### src/rtl/game_pkg.sv
// Shared game definitions: state encoding, coordinate widths, LFSR seed/taps
// and the BCD digit type used by the score and HEX decoders.
package game_pkg;

  typedef enum logic [1:0] {
    ST_IDLE = 2'b00,
    ST_PLAY = 2'b01,
    ST_OVER = 2'b10
  } game_state_t;

  localparam int X_W    = 10;
  localparam int Y_W    = 11;
  localparam int LFSR_W = 9;

  localparam logic [LFSR_W-1:0] LFSR_SEED = 9'h1A5;
  // Feedback taps: bits 8, 6, 5, 4
  localparam logic [LFSR_W-1:0] LFSR_TAPS = 9'h170;

  typedef logic [3:0] bcd_t;

  // One LFSR step; an all-zero state is treated as a lockup and reloads the seed.
  function automatic logic [LFSR_W-1:0] lfsr_adv(input logic [LFSR_W-1:0] d,
                                                 input logic [LFSR_W-1:0] seed);
    logic [LFSR_W-1:0] r;
    if (d == '0) r = seed;
    else         r = {d[LFSR_W-2:0], ^(d & LFSR_TAPS)};
    return r;
  endfunction

endpackage

### src/rtl/asteroid_scheduler_spawn_lfsr.sv
// Spawn-position LFSR: advances 0..MAX_STEPS times per cycle, with zero-state guard.
module spawn_lfsr #(
  parameter int          MAX_STEPS = 8,
  parameter int          STEP_W    = 4,
  parameter logic [8:0]  SEED      = game_pkg::LFSR_SEED
) (
  input  logic              clk,
  input  logic              reset,
  input  logic [STEP_W-1:0] step,
  output logic [8:0]        value
);
  import game_pkg::*;

  logic [8:0] nxt;

  always_comb begin
    nxt = value;
    for (int unsigned i = 0; i < MAX_STEPS; i++) begin
      if (i < 32'(step)) nxt = lfsr_adv(nxt, SEED);
    end
    if (nxt == '0) nxt = SEED;
  end

  always_ff @(posedge clk) begin
    if (reset) value <= SEED;
    else       value <= nxt;
  end

endmodule

### src/rtl/asteroid_scheduler.sv
// Game-flow controller and asteroid slot scheduler (IDLE/PLAY/OVER, hits, BCD score).
// Optional ASTEROID_SPEEDUP_EN: movement step grows with the score tens digit.
module asteroid_scheduler #(
  parameter int          NUM_AST   = 4,
  parameter int          AST_SIZE  = 25,
  parameter int          SPAWN_Y   = -25,
  parameter int          SPAWN_GAP = 50,
  parameter int          Y_LIMIT   = 450,
  parameter int          X_OFFSET  = 40,
  parameter logic [8:0]  LFSR_SEED = 9'h1A5
) (
  input  logic                  clk,
  input  logic                  reset,
  input  logic                  tick,
  input  logic                  start,
  input  logic                  hit_valid,
  input  logic [NUM_AST-1:0]    hit_mask,
  output logic                  hit_ack,
  output logic [2:0]            hit_idx,
  output logic [NUM_AST-1:0]    ast_active,
  output logic [NUM_AST*10-1:0] ast_x,
  output logic [NUM_AST*11-1:0] ast_y,
  output logic [3:0]            score_ones,
  output logic [3:0]            score_tens,
  output logic [1:0]            state,
  output logic                  game_over
);
  import game_pkg::*;

  localparam int STEP_W = 4;
  localparam logic signed [Y_W-1:0] SPAWN_Y_V = Y_W'(SPAWN_Y);
  localparam logic signed [Y_W-1:0] Y_LIM_V   = Y_W'(Y_LIMIT);
  localparam logic [X_W-1:0]        X_OFF_V   = X_W'(X_OFFSET);
  localparam logic [X_W-1:0]        X_MAX_V   = X_W'(640 - AST_SIZE - 1);

  game_state_t               st_q;
  logic [NUM_AST-1:0]        active_q;
  logic [X_W-1:0]            x_q   [NUM_AST];
  logic signed [Y_W-1:0]     y_q   [NUM_AST];
  bcd_t                      ones_q, tens_q;
  logic                      ack_q, over_q;
  logic [2:0]                idx_q;

  logic [LFSR_W-1:0]         lfsr_q;
  logic [LFSR_W-1:0]         ahead [NUM_AST];
  logic [X_W-1:0]            spawn_x [NUM_AST];
  logic [STEP_W-1:0]         lfsr_step;

  logic [NUM_AST-1:0]        eff;
  logic                      hit_win;
  logic [2:0]                hit_k;
  logic signed [Y_W-1:0]     y_step;
  logic signed [Y_W-1:0]     y_upd [NUM_AST];
  logic                      escape;
  logic                      do_init;

  spawn_lfsr #(
    .MAX_STEPS (NUM_AST),
    .STEP_W    (STEP_W),
    .SEED      (LFSR_SEED)
  ) u_lfsr (
    .clk   (clk),
    .reset (reset),
    .step  (lfsr_step),
    .value (lfsr_q)
  );

  // ahead[i] is the LFSR value after i+1 steps; slot i of an init takes ahead[i].
  always_comb begin
    ahead[0] = lfsr_adv(lfsr_q, LFSR_SEED);
    for (int unsigned i = 1; i < NUM_AST; i++) ahead[i] = lfsr_adv(ahead[i-1], LFSR_SEED);
    for (int unsigned i = 0; i < NUM_AST; i++) begin
      spawn_x[i] = X_OFF_V + X_W'(ahead[i]);
      if (spawn_x[i] > X_MAX_V) spawn_x[i] = X_MAX_V;
    end
  end

  always_comb begin
    eff     = (st_q == ST_PLAY && hit_valid) ? (hit_mask & active_q) : '0;
    hit_win = 1'b0;
    hit_k   = '0;
    for (int unsigned i = 0; i < NUM_AST; i++) begin
      if (eff[i] && !hit_win) begin
        hit_win = 1'b1;
        hit_k   = 3'(i);
      end
    end
  end

  always_comb begin
`ifdef ASTEROID_SPEEDUP_EN
    y_step = (tens_q >= 4'd3) ? Y_W'(4) : Y_W'(tens_q) + Y_W'(1);
`else
    y_step = Y_W'(1);
`endif
    escape = 1'b0;
    for (int unsigned i = 0; i < NUM_AST; i++) begin
      y_upd[i] = tick ? y_q[i] + y_step : y_q[i];
      if (active_q[i] && !(hit_win && hit_k == 3'(i)) && y_upd[i] >= Y_LIM_V) escape = 1'b1;
    end
  end

  always_comb begin
    do_init   = (st_q != ST_PLAY) && start;
    lfsr_step = '0;
    if (do_init)      lfsr_step = STEP_W'(NUM_AST);
    else if (hit_win) lfsr_step = STEP_W'(1);
  end

  always_ff @(posedge clk) begin
    if (reset) begin
      st_q     <= ST_IDLE;
      active_q <= '0;
      for (int unsigned i = 0; i < NUM_AST; i++) begin
        x_q[i] <= '0;
        y_q[i] <= '0;
      end
      ones_q <= '0;
      tens_q <= '0;
      ack_q  <= 1'b0;
      idx_q  <= '0;
      over_q <= 1'b0;
    end else begin
      ack_q <= 1'b0;
      case (st_q)
        ST_PLAY: begin
          if (hit_win) begin
            ack_q <= 1'b1;
            idx_q <= hit_k;
            if (ones_q == 4'd9) begin
              if (tens_q != 4'd9) begin
                ones_q <= '0;
                tens_q <= tens_q + 4'd1;
              end
            end else begin
              ones_q <= ones_q + 4'd1;
            end
          end
          // A hit slot respawns instead of moving, which also cancels its escape.
          for (int unsigned i = 0; i < NUM_AST; i++) begin
            if (hit_win && hit_k == 3'(i)) begin
              y_q[i] <= SPAWN_Y_V;
              x_q[i] <= spawn_x[0];
            end else if (active_q[i]) begin
              y_q[i] <= y_upd[i];
            end
          end
          if (escape) begin
            st_q   <= ST_OVER;
            over_q <= 1'b1;
          end
        end
        default: begin
          if (do_init) begin
            st_q     <= ST_PLAY;
            over_q   <= 1'b0;
            active_q <= '1;
            ones_q   <= '0;
            tens_q   <= '0;
            for (int unsigned i = 0; i < NUM_AST; i++) begin
              y_q[i] <= Y_W'(SPAWN_Y - SPAWN_GAP * int'(i));
              x_q[i] <= spawn_x[i];
            end
          end
        end
      endcase
    end
  end

  for (genvar g = 0; g < NUM_AST; g++) begin : g_pack
    assign ast_x[g*X_W +: X_W] = x_q[g];
    assign ast_y[g*Y_W +: Y_W] = y_q[g];
  end

  assign ast_active = active_q;
  assign score_ones = ones_q;
  assign score_tens = tens_q;
  assign hit_ack    = ack_q;
  assign hit_idx    = idx_q;
  assign state      = st_q;
  assign game_over  = over_q;

endmodule

### config.mk
export PLATFORM = asap7
export DESIGN_NAME = asteroid_scheduler
export DESIGN_NICKNAME = d
export VERILOG_FILES = /design/src/rtl/game_pkg.sv /design/src/rtl/asteroid_scheduler_spawn_lfsr.sv /design/src/rtl/asteroid_scheduler.sv
export SDC_FILE = /design/constraint.sdc
export NUM_CORES = 1
export LEC_CHECK = 0
export BUFFER_PORTS_ARGS = -buffer_cell BUFx2_ASAP7_75t_R
export CORE_MARGIN = 1.2
export CORE_UTILIZATION = 52
export CORNER = TC
export DETAILED_ROUTE_END_ITERATION = 10
export PLACE_DENSITY = 0.82
export SLEW_MARGIN = 10
export SYNTH_ARGS = -nofsm -noshare
export SYNTH_HDL_FRONTEND = slang
export SYNTH_SLANG_ARGS = --single-unit
### constraint.sdc
# times in ps, capacitances in fF
create_clock -name clk -period 330 [get_ports clk]
set_input_delay 66 -clock clk [delete_from_list [all_inputs] [get_ports clk]]
set_output_delay 66 -clock clk [all_outputs]
set_load 2 [all_outputs]
# Word-level counts from Yosys, hierarchy flattened

Memory sizes are Yosys's and may differ from the RTL's.
Cells that the tools add are included.

Register bits: 25
ROM bits: 0
Memory bits (writable): 84
Input port bits: 9
Latch bits: 0
Output and inout bits: 103
Logic and storage cells: 225
Memories: 2

Shift-type cells: 0
$mul: 0
Divide/modulo/power cells: 0
Reduce and logical (&&, ||, !) cells: 48
$add $sub $neg: 10
Mux-type cells: 111
Bitwise gates (word level): 22
Magnitude comparators: 12
Eq/ne operators: 12

Memories:

| name | depth | bits a word | read ports | clocked after Yosys merged registers in | write ports | line                     | text |
|---|---|---|---|---|---|---|---|
| y_q  | 4     | 11          | 4          | 0                                       | 4           | asteroid_scheduler.sv:39 | `logic signed [Y_W-1:0] y_q [NUM_AST];` |
| x_q  | 4     | 10          | 4          | 0                                       | 4           | asteroid_scheduler.sv:38 | `logic [X_W-1:0] x_q [NUM_AST];` |

Operators by type and width:

| kind                                                                         | number |
|---|---|
| 11-bit 2-to-1 mux                                                            | 16 |
| 10-bit 2-to-1 mux                                                            | 12 |
| 9-bit 2-to-1 mux                                                             | 11 |
| 9-bit logical NOT                                                            | 8 |
| 9-bit XOR reduction                                                          | 7 |
| 1-bit 2-to-1 mux                                                             | 56 |
| 11-bit by 2-bit adder with 11-bit output (second input constant)             | 4 |
| 11-bit by 10-bit >= comparator with 1-bit output (second input constant)     | 4 |
| 6-bit by 9-bit adder with 10-bit output (first input constant)               | 4 |
| 10-bit greater-than comparator (second input constant)                       | 4 |
| 4-bit 2-to-1 mux                                                             | 10 |
| 1-bit OR                                                                     | 20 |
| 1-bit logical AND                                                            | 17 |
| 3-bit 2-to-1 mux                                                             | 3 |
| 4-bit by 1-bit adder with 4-bit output (second input constant)               | 2 |
| 1-bit logical NOT                                                            | 7 |
| 3-bit by 2-bit == test with 1-bit output (second input constant)             | 2 |
| 1-bit by 3-bit less-than comparator with 1-bit output (first input constant) | 2 |
| 2-bit by 3-bit less-than comparator with 1-bit output (first input constant) | 2 |
| 2-bit 2-to-1 mux                                                             | 3 |
| 2-bit by 1-bit inequality test with 1-bit output (second input constant)     | 3 |
| 2-bit AND reduction                                                          | 3 |
| 4-bit bitwise AND                                                            | 1 |
| 4-bit == test (second input constant)                                        | 1 |
| other kinds (11)                                                             | 13 |

# Depth between registers and ports, before layout

Gate-level depths: netlist of run 1.

Depth after elaboration: 28
Depth in mapped cells: 10
Gate-level depth less buffers: 7

# Hierarchy

From an unflattened synthesis of run 1, not the netlist that was laid out.

Cell total of the unflattened synthesis: 853
Area total of the unflattened synthesis: 102.804 um2

By module, submodules not included:

| module             | times used | area each (um2) | seq. area each (um2) | cells each |
|---|---|---|---|---|
| asteroid_scheduler | 1          | 86.489          | 28.577               | 714 |
| spawn_lfsr         | 1          | 16.315          | 2.624                | 139 |

# Least setup slack after synthesis of run 1

No wires, ideal clock.

Kind: register -> register
Start point: register st_q[1] (netlist: state[1])
End point: register u_lfsr.value[2]
Clock period less this slack: 356.7 ps
Required time: 310.4 ps
Setup time: 19.6 ps
Stages on the path, launching flop included: 11
Buffers on the path: 3
Setup slack: -26.7 ps
Data arrival time: 337.0 ps
Cells stage by stage: DFFHQNx1 > INVx2 > OA21x2 > BUFx2 > AO21x1 > BUFx3 > AO21x1 > AND5x1 > AO21x1 > BUFx3 > AO211x2

Longest elaborated chain between the ends: 28
Elaborated cells between the ends (all ways): 36
Those cells by class: 4 x order compare; 2 x eq/ne; 14 x mux; 16 x reduce/logical

Ends and longest elaborated chain:

| element                                                  | line                                | text |
|---|---|---|
| start, declared                                          | asteroid_scheduler.sv:36            | `game_state_t st_q;` |
| start signal, assigned                                   | asteroid_scheduler.sv:112           | `st_q <= ST_IDLE;` |
| start signal, assigned                                   | asteroid_scheduler.sv:149           | `st_q <= ST_OVER;` |
| start signal, assigned                                   | asteroid_scheduler.sv:155           | `st_q <= ST_PLAY;` |
| 2-bit by 1-bit == test with 1-bit output                 | asteroid_scheduler.sv:79            | `eff = (st_q == ST_PLAY && hit_valid) ? (hit_mask & active_q) : '0;` |
| 1-bit logical AND                                        | asteroid_scheduler.sv:79            |  |
| 4-bit 2-to-1 mux                                         | asteroid_scheduler.sv:79            |  |
| 1-bit 2-to-1 mux                                         | asteroid_scheduler.sv:83            | `if (eff[i] && !hit_win) begin` |
| 1-bit logical NOT                                        | asteroid_scheduler.sv:83            |  |
| 1-bit logical AND                                        | asteroid_scheduler.sv:83            |  |
| 1-bit 2-to-1 mux                                         | asteroid_scheduler.sv:83            |  |
| 1-bit logical NOT                                        | asteroid_scheduler.sv:83            |  |
| [12 not listed]                                          | --                                  |  |
| 9-bit logical NOT or 9-bit XOR reduction (tied branches) | game_pkg.sv:25, game_pkg.sv:26      |  |
| 9-bit 2-to-1 mux                                         | game_pkg.sv:25                      | `if (d == '0) r = seed;` |
| 9-bit 2-to-1 mux                                         | asteroid_scheduler_spawn_lfsr.sv:19 | `if (i < 32'(step)) nxt = lfsr_adv(nxt, SEED);` |
| 9-bit XOR reduction or 9-bit logical NOT (tied branches) | game_pkg.sv:26, game_pkg.sv:25      |  |
| 9-bit 2-to-1 mux                                         | game_pkg.sv:25                      |  |
| 9-bit 2-to-1 mux *                                       | asteroid_scheduler_spawn_lfsr.sv:19 |  |
| 9-bit logical NOT                                        | asteroid_scheduler_spawn_lfsr.sv:21 | `if (nxt == '0) nxt = SEED;` |
| 2-bit OR reduction (no line)                             | --                                  |  |
| end signal, assigned                                     | asteroid_scheduler_spawn_lfsr.sv:26 | `else value <= nxt;` |
| end, declared                                            | asteroid_scheduler_spawn_lfsr.sv:10 | `output logic [8:0] value` |

Every way passes the cells marked *; elsewhere a longest branch is shown, timed or not.
A chain may end at the register's enable or synchronous reset.

==> results of run 1 <==
==> flip-flops by register name, summed over array words and instances (netlist names) <==
signal        flops
state             2
x_q              40
hit_idx           2
u_lfsr.value      9
ast_active        1
score_tens        4
y_q              44
score_ones        4
hit_ack           1
==> Yosys cell counts <==
master,number,area [um2]
AO22x1,10,1.31
AO33x2,7,1.02
INVx3,1,0.0729
AO21x1,70,6.12
BUFx3,3,0.262
TIELOx1,1,0.0437
DFFHQNx1,107,31.2
NAND2x1,53,4.64
INVx1,119,5.21
XOR2x2,3,0.481
AND2x2,22,1.92
XNOR2x2,28,4.49
INVx2,3,0.175
OAI22x1,6,0.875
AND3x1,22,1.92
NOR3x1,1,0.160
AO222x2,5,0.875
AO32x1,7,0.816
BUFx2,46,3.35
NAND3x1,1,0.160
OR4x1,16,1.63
AO211x2,1,0.233
AOI21x1,14,1.63
NOR2x1,27,2.36
OA33x2,1,0.146
OA211x2,21,2.45
AND5x1,2,0.233
AO221x1,23,3.35
AND4x1,15,1.53
OR3x1,42,3.67
OA221x2,1,0.233
OR5x1,7,0.816
BUFx6f,1,0.146
OA21x2,39,3.98
OR2x2,16,1.40
OAI21x1,27,3.15
==> per-layer routing <==
layer	GRT usage, %	share of wire, %
M4	4.11	13
M7	0	0
M3	20.0	47
M2	25.0	38
M6	0	0
M5	2.00	2.7
==> power by group through the flow <==
stage	Combinational, mW	Sequential (mW)	Clock (mW)
global placement	0.423	0.499	0
global route	0.445	0.485	0.269
detailed placement	0.425	0.499	0
CTS	0.426	0.482	0.257
finish	0.427	0.483	0.257
floorplan	0.327	0.490	0
==> cell type report <==
type,count,area [um2]
fill,913,63.5
multi-input combinational,487,51.7
tie,1,0.0437
inverter,123,5.48
sequential,107,31.2
tap,96,2.80
clock inverter,1,0.102
clock buffer,14,2.14
timing repair buffer,180,14.5
==> worst paths after layout <==
| check | start | end | slack, ps | cells past startpoint |
|---|---|---|---|---|
| setup reg to reg | y_q[2][3]$_SDFFCE_PN0P_ | state[0]$_SDFFE_PP0P_ | -2 | 7 |
| hold / removal | reset | hit_ack$_SDFF_PP0_ | 33 | 3 |
| setup / recovery | y_q[2][3]$_SDFFCE_PN0P_ | state[0]$_SDFFE_PP0P_ | -2 | 7 |
| hold reg to reg | x_q[0][6]$_DFFE_PP_ | x_q[0][6]$_DFFE_PP_ | 52 | 1 |
==> kinds of logic (layout without fill, tap and decap cells) <==
family	Yosys count	count (layout)	share of synthesized area [%]
AND/OR/NAND/NOR	224	224	22.2
AO/OA/AOI/OAI	232	232	28.5
XOR/XNOR	31	31	5.40
buffers and inverters	173	318	10.0
flip-flops	107	107	33.9
other	1	1	0.0475
==> through the flow <==
| stage | TNS (ps) | util (%) |
|---|---|---|
| floorplan | -48.1 | - |
| global placement | -41.2 | 61.6 |
| detailed placement | -90.3 | 61.6 |
| CTS | 0 | 62.9 |
| global route | -6.62 | 63.0 |
| finish | -2.22 | 63.0 |
==> critical path: stages (launching register included) <==
cell and delay, ps:
DFFHQNx1 60, OR4x1 44, OR5x1 53, OR4x1 37, XNOR2x2 33, AND4x1 36
NOR3x1 22, OA221x2 42
==> repair_timing <==
action                                  in CTS  in global routing
hold buffers                                 0                  0
gates resized for setup                      0                  1
setup buffers                                0                  0
endpoints found under the setup margin       0                  8
==> cells in the final DEF (no fill, tap or decap), drive strengths merged, types with 2 or more instances in the layout <==
master and instances:
XOR2 3, AO22 10, AND5 2, AO32 7, OAI21 27, DFFHQN 107
OA21 39, BUF 194, AND3 22, NAND2 53, OR4 16, INV 124
AND2 22, OAI22 6, OR5 7, OR2 16, AO33 7, XNOR2 28
AO221 23, OR3 42, AND4 15, AO222 5, NOR2 27, OA211 21
AO21 70, AOI21 14
==> results.cfg, run 1 <==
[outcome]
status = complete, but fails checks
violations = negative setup slack

[flow_run]
maxCapViolCount = 0

[power]
pwr-share-seq_pct = 41.4
switching_share_pct = 32.2
internal_power_mw = 0.791
p_per_area_nw_per_um2 = 10800
combPwrFrac_pct = 36.6
ir_drop_mv = 4.32
p_clk_share_pct = 22.0
power_mw = 1.17
p_leak_nw = 99.2
power.switching_mw = 0.376

[sta]
finClkSkew_ps = 5.67
finalHoldViolCount = 0
setup_viol = 1
relSlewSlack_pct = 73.3
grt_setup_unrepaired = true
setup_ws_ps = -2.22
fmax_ghz = 3.01
tightest_slew_ps = 85.4
timing.final.crit_share_pct = 101
finalCriticalPeriod_ps = 332
timing.hold.ws_ps = 33.4
drv_slew = 0

[place]
hpwl_um = 1680
numPortBuffers = 110
place_area_um2 = 106
dp.cells = 994
finalWeightedCongestion = 0.605
pre_cts_ws_ps = -12.3

[detailed_routing]
wl_m2_um = 810
wl_m3_um = 1000
wl_per_cell_um = 2.13
vias_per_cell = 7.57
vias = 7643
dr.pass1.iters = 4
drc = 0
routed_wl_um = 2150
drtIter0Drc = 217
dr_wl_m4_um = 278
ant_nets = 0

[synthesis]
syn-instance-count = 768
ys_ff_latch = 107
yosys_warnings = 1
synth.distinct_cells = 36
ys_seq_area_share_pct = 33.9
synth_nets = 777
syn_avg_cell_area_um2 = 0.120
netlist_area_um2 = 92.1

[worst_setup_path]
worst_ep_required_time_ps = 395
arrival_ps = 397
critPathCaptureType = flip-flop
criticalPathCategory = reg2reg
crit_fanout = 2
start_kind = flip-flop

[global_routing]
gr-total-overflow = 0
grt_start_max_net_pins = 26
grt_use_total_pct = 10.5
grt_pass1_wl_um = 3340
grt_pass1_vias = 6624

[cells_and_area]
final_area_um2 = 108
syn2layout_area_growth_pct = 17.2
final_cells = 1009
drive_gt1_share_pct = 37.8
diodes = 0
fin_nets = 918

[clock_network]
clk_latency_ps = 69
cts_tree = built
htree_levels = 3
cts_buffer_depth = 2
cts_sinks = 107
clkTransAtPathRegs_ps = 31
cts_made_buffers = 9
cts-root-buf = BUFx4

[die]
core-area_um2 = 171
fp.dieW_um = 15.7
initial_core_util_pct = 53.7
io_pins = 112
dieArea_um2 = 247
die_height_um = 15.7
rows = 48

[min_path]
hp-class = in2reg
Note: power is estimated with default switching activity, not from simulation.
==> inputs of run 2 (changes only) <==
- RECOVER_POWER: not set -> 100
==> run 2 against run 1 <==
Compared with the run above:
- the run still ends with negative setup slack unresolved
- critical path depth is the same
- sequential cell count did not move
- routed wire length grew 0.51%
- first-iteration DRC count rose by 11%
==> results.cfg, run 2 (synthesized netlist as in run 1, its figures left out) <==
[outcome]
status = complete, but fails checks
violations = negative setup slack

[die]
dieArea_um2 = 247
core-area_um2 = 171
fp.dieW_um = 15.7
initial_core_util_pct = 53.7
io_pins = 112
rows = 48
die_height_um = 15.7

[sta]
fmax_ghz = 3.01
drv_slew = 0
finalCriticalPeriod_ps = 332
tightest_slew_ps = 85.4
timing.hold.ws_ps = 33.8
relSlewSlack_pct = 73.3
timing.final.crit_share_pct = 101
finalHoldViolCount = 0
setup_viol = 1
grt_setup_unrepaired = true
finClkSkew_ps = 5.43
fin_tns_setup_ps = -1.81
setup_ws_ps = -1.81

[worst_setup_path]
timing.rr.end = state[0]$_SDFFE_PP0P_
ff2ff_path_depth = 7
regToRegSetupSlack_ps = -2
rr_startpoint = y_q[2][3]$_SDFFCE_PN0P_
cp_common_cell = OR4x1
path_cells = OR4x1 > OR5x1 > OR4x1 > XNOR2x2 > AND4x1 > NOR3x1 > OA221x2
cp_slowest_cell = DFFHQNx1
critPathCaptureType = flip-flop
slowest_delay_ps = 59
arrival_ps = 396
cp_num_buf_inv = 0
start_kind = flip-flop
critPathTopFamily = simple AND/OR/NAND/NOR gates
criticalPathCategory = reg2reg
worst_ep_required_time_ps = 394
crit_fanout = 2

[detailed_routing]
wl_m2_um = 805
drtIter0Drc = 241
dr_wl_m4_um = 291
wl_m3_um = 1010
drc = 0
dr.pass1.iters = 6
vias = 7664
wl_per_cell_um = 2.14
routed_wl_um = 2160
ant_nets = 0
vias_per_cell = 7.60

[power]
combPwrFrac_pct = 36.6
p_clk_share_pct = 22.0
ir_drop_mv = 4.29
switching_share_pct = 32.2
p_per_area_nw_per_um2 = 10800
p_leak_nw = 98.1
internal_power_mw = 0.789
pwr-share-seq_pct = 41.4
power.switching_mw = 0.375

[cells_and_area]
largest_reg_flops = 44
drive_gt1_share_pct = 37.7
syn2layout_area_growth_pct = 16.9
final_cells = 1009
final_common_cell = BUFx2
final_util_pct = 62.8
diodes = 0
fin_nets = 918
top_register = y_q
top_regs = y_q: 44 flops, x_q: 40 flops, u_lfsr.value: 9 flops
mostFrequentLayoutCells = BUFx2 (128), INVx1 (120), DFFHQNx1 (107)

[place]
pre_cts_ws_ps = -12.3
numPortBuffers = 110
finalWeightedCongestion = 0.605
hpwl_um = 1680
dp.cells = 994

[global_routing]
gr-total-overflow = 0
grt_pass1_wl_um = 3340
grt_pass1_vias = 6624
grt_use_m4_pct = 4.11
grt_start_max_net_pins = 26
grt_busiest_layer = M2
grt.m3_usage_pct = 20.0
grt_use_total_pct = 10.5
use_m2_pct = 25.0

[clock_network]
cts_tree = built
cts-root-buf = BUFx4
htree_levels = 3
cts_buffer_depth = 2
cts_sinks = 107
cts_setup_buffers = 0
clk_latency_ps = 69
cts_resized = 0
clkTransAtPathRegs_ps = 31
hold_buffers = 0
cts_made_buffers = 9

[flow_run]
maxCapViolCount = 0

[min_path]
hold_end = hit_ack$_SDFF_PP0_
holdCritStartpoint = reset
hp-class = in2reg
worstHoldPathCells = 3
==> run 2: changes by cell type in the layout (fill, tap and decap cells not counted) <==
cell    before  now
INVx1      119  120
BUFx3       64   49
INVx2        3    2
BUFx2      112  128
BUFx6f       6    5
==> run 2: layout make-up <==
cell class	instances	area, um2
Tap cell	96	2.80
Clock inverter	1	0.102
Sequential cell	107	31.2
Inverter	123	5.47
Clock buffer	14	2.14
Multi-Input combinational cell	487	51.7
Tie cell	1	0.0437
Timing Repair Buffer	180	14.2
Fill cell	921	63.8
==> run 2: metrics by stage <==
stage	total power, mW	instance area [um2]
6_report	1.16	108
5_1_grt	1.20	108
2_1_floorplan	0.817	92.6
3_5_place_dp	0.924	106
4_1_cts	1.17	108
3_3_place_gp	0.921	106
==> run 2: per-layer routing <==
metal / up-vias / share of wire [%]
M7: - / 0
M4: 74 / 13
M2: 4055 / 37
M5: 0 / 2.7
M6: 0 / 0
M3: 596 / 47
M1: 2939 / -
==> run 2: worst max path at each step <==
| stage | to | from | cells past startpoint | slack [ps] |
|---|---|---|---|---|
| after floorplan | u_lfsr.value[2]$_SDFF_PP1_ | state[1]$_SDFFE_PP0P_ | 10 | -15 |
| after global placement | u_lfsr.value[3]$_SDFF_PP0_ | hit_mask[2] | 9 | -8 |
| after detailed placement | u_lfsr.value[3]$_SDFF_PP0_ | hit_mask[2] | 9 | -12 |
| after CTS | state[0]$_SDFFE_PP0P_ | y_q[2][3]$_SDFFCE_PN0P_ | 7 | 0.04 |
| after global routing | state[0]$_SDFFE_PP0P_ | y_q[2][3]$_SDFFCE_PN0P_ | 7 | -7 |
| final | state[0]$_SDFFE_PP0P_ | y_q[2][3]$_SDFFCE_PN0P_ | 7 | -2 |
==> run 2: worst reg2reg max path, stage by stage (launching register included) <==
cell	delay, ps
DFFHQNx1	59
OR4x1	45
OR5x1	53
OR4x1	37
XNOR2x2	33
AND4x1	37
NOR3x1	23
OA221x2	42
==> run 2: power groups by stage <==
stage          registers (mW)  logic (mW)  clock network [mW]
2_1_floorplan           0.490       0.327                   0
3_3_place_gp            0.499       0.423                   0
3_5_place_dp            0.499       0.425                   0
4_1_cts                 0.482       0.426               0.257
5_1_grt                 0.485       0.443               0.269
6_report                0.482       0.426               0.257
==> inputs of run 3 (changes only) <==
- CORE_UTILIZATION: 52 -> 53
- CTS_BUF_LIST: not set -> BUFx4_ASAP7_75t_R BUFx8_ASAP7_75t_R BUFx16f_ASAP7_75t_R
- PLACE_DENSITY: 0.82 -> 0.83
- SYNTH_HIERARCHICAL: not set -> 1
- SYNTH_MINIMUM_KEEP_SIZE: not set -> 0
- TNS_END_PERCENT: not set -> 10
==> run 3 against run 2 <==
Compared with the run above:
- the run still ends with negative setup slack unresolved
- non-clock buffer count rose by 44
- synthesized cell count rose by 11%
- sequential power rose by 36%
- via count rose by 16%
- worst setup slack got worse by 55 ps
- highest routed layer unchanged
==> results.cfg, run 3 <==
[outcome]
status = complete, but fails checks
violations = negative setup slack

[global_routing]
grt_use_total_pct = 11.6
grt_pass1_vias = 7870
grt_start_max_net_pins = 23
grt_pass1_wl_um = 4000
gr-total-overflow = 0

[detailed_routing]
wl_per_cell_um = 2.24
ant_nets = 0
routed_wl_um = 2590
maxUsedRoutingLayer = M5
wl_m2_um = 898
vias_per_cell = 7.67
drc = 0
drtIter0Drc = 202
wl_m3_um = 1290
vias = 8854
dr_wl_m4_um = 309
dr.pass1.iters = 4

[clock_network]
cts_tree = built
cts_made_buffers = 9
hold_buffers = 0
htree_levels = 3
cts_sinks = 107
clkTransAtPathRegs_ps = 36
cts_buffer_depth = 2
clk_latency_ps = 73
cts-root-buf = BUFx4

[sta]
finClkSkew_ps = 7.53
fmax_ghz = 2.58
finalHoldViolCount = 0
fin_tns_setup_ps = -391
timing.final.crit_share_pct = 117
tightest_slew_ps = 93.3
drv_slew = 0
grt_setup_unrepaired = true
setup_viol = 11
finalCriticalPeriod_ps = 387
relSlewSlack_pct = 70.8
setup_ws_ps = -57.2

[power]
switching_share_pct = 41.4
power.switching_mw = 0.870
ir_drop_mv = 4.92
internal_power_mw = 1.23
pwr-share-seq_pct = 31.2
combPwrFrac_pct = 57.4
p_per_area_nw_per_um2 = 16900
p_leak_nw = 114
power_mw = 2.10
p_clk_share_pct = 11.4

[synthesis]
synthArstFlopShare_pct = 0
synth.distinct_cells = 53
synth_top_area_share_pct = 30.4
ys_seq_area_share_pct = 30.4
synthTopCellsByArea = DFFHQNx1 (30%), AO21x1 (7.1%), INVx1 (5.4%)
syn-instance-count = 853
synthFlopType = DFFHQNx1
ys_ff_latch = 107
yosys_warnings = 33
yosysMostFrequentCell = INVx1
syn_avg_cell_area_um2 = 0.121
synthDominantAreaCellType = DFFHQNx1
netlist_area_um2 = 103
yosys-top-cells-count = INVx1 (126), DFFHQNx1 (107), AO21x1 (83)

[cells_and_area]
largest_reg_flops = 44
n_fill_cell = 915
top_regs = y_q: 44 flops, x_q: 40 flops, u_lfsr/value: 9 flops
diodes = 0
seq_area_um2 = 31.2
final_area_um2 = 124
multi_input_area_um2 = 61.4
mostFrequentLayoutCells = INVx1 (124), BUFx2 (111), DFFHQNx1 (107)
final_common_cell = INVx1
fin_nets = 1056
syn2layout_area_growth_pct = 20.9
final_util_pct = 65.0
top_register = y_q
drive_gt1_share_pct = 39.9

[die]
initial_core_util_pct = 53.8
fp.dieW_um = 16.3
die_height_um = 16.3
core-area_um2 = 191
rows = 51
dieArea_um2 = 267
io_pins = 112

[place]
finalWeightedCongestion = 0.619
numPortBuffers = 110
hpwl_um = 1990
place_area_um2 = 120

[min_path]
hp-class = in2reg

[worst_setup_path]
crit_fanout = 6
worst_ep_required_time_ps = 389
criticalPathCategory = reg2reg
critPathCaptureType = flip-flop
slowest_delay_ps = 63
arrival_ps = 447
path_cells = INVx2 > AND4x2 > OAI21x1 > INVx2 > BUFx6f > AND2x4 > AO21x1 > AO32x1 > XNOR2x1 > XNOR2x1 > XNOR2x2 > OA211x2 > OAI21x1
cp_slowest_cell = DFFHQNx1
start_kind = flip-flop

[flow_run]
maxCapViolCount = 0
==> run 3: changes by cell type in the layout (fill, tap and decap cells not counted), moves of 8 or more <==
| cell | before | now |
|---|---|---|
| BUFx3 | 49 | 96 |
| BUFx2 | 128 | 111 |
| OAI22x1 | 6 | 23 |
| NAND2x1 | 52 | 39 |
| AO21x1 | 70 | 82 |
| AO221x1 | 23 | 11 |
| AND2x2 | 22 | 32 |
| BUFx6f | 5 | 15 |
| AOI21x1 | 14 | 23 |
| TIELOx1 | 1 | 10 |
| AO32x1 | 7 | 15 |
==> run 3: timing repair <==
action                     CTS  global route
gates resized for setup      5             6
pin swaps                   15             6
setup endpoints to repair   13            24
setup buffers                3             5
gates cloned                 1             0
==> run 3: cell type report <==
cell class / instances / area share, %
inverter: 137 / 5.04
multi-input combinational: 558 / 49.4
tie: 10 / 0.352
timing repair buffer: 224 / 15.2
clock inverter: 7 / 1.75
sequential: 107 / 25.1
clock buffer: 9 / 0.739
tap: 102 / 2.39
==> run 3: layer usage <==
layer  vias to the layer above  GRT usage [%]
M7                           -              0
M6                           0              0
M5                           0           3.07
M4                         106           2.48
M3                         695           24.2
M2                        4708           26.3
M1                        3345              -
==> run 3: final timing paths <==
kind,from,to,slack (ps),cells past startpoint
max,state[0]$_SDFFE_PP0P_,u_lfsr/value[0]$_SDFF_PP1_,-57,13
min,reset,score_ones[2]$_SDFFE_PP0P_,46,3
max reg2reg,state[0]$_SDFFE_PP0P_,u_lfsr/value[0]$_SDFF_PP1_,-57,13
min reg2reg,x_q[1][0]$_SDFFCE_PN0P_,x_q[1][0]$_SDFFCE_PN0P_,51,1
==> run 3: critical path: cells and delay by family, from the launching register on <==
family / cells / cell delay (ps)
AOI/OAI and AO/OA: 5 / 113
xor gates and xnor gates: 3 / 91
buffers and inverters: 3 / 48
DFF: 1 / 63
and+or+nand+nor: 2 / 58
==> run 3: power by group through the flow <==
stage	Sequential (mW)	Combinational, mW	Clock (mW)
2_1_floorplan	0.661	0.895	0
3_3_place_gp	0.673	1.17	0
3_5_place_dp	0.674	1.18	0
4_1_cts	0.655	1.19	0.238
5_1_grt	0.663	1.25	0.249
6_report	0.656	1.21	0.239
==> run 3: through the flow <==
| step | instances | hold WS (ps) | setup slack, ps |
|---|---|---|---|
| 3_5_place_dp | 1129 | 52.4 | -77.3 |
| 2_1_floorplan | 862 | 50.2 | -101 |
| 3_3_place_gp | 1129 | 51.8 | -72.1 |
| 4_1_cts | 1149 | 42.5 | -55.6 |
| 5_1_grt | 1154 | 43.0 | -66.8 |
| 6_report | 1154 | 45.8 | -57.2 |
==> run 3: cells by family (layout without fill, tap and decap cells) <==
family                 after synthesis  in the layout  synth area share (%)
AO/OA/AOI/OAI                      279            279                  31.2
XOR/XNOR                            35             35                  5.52
buffers and inverters              188            377                  10.3
flip-flops                         107            107                  30.4
AND/OR/NAND/NOR                    243            244                  22.5
other                                1             10                0.0425
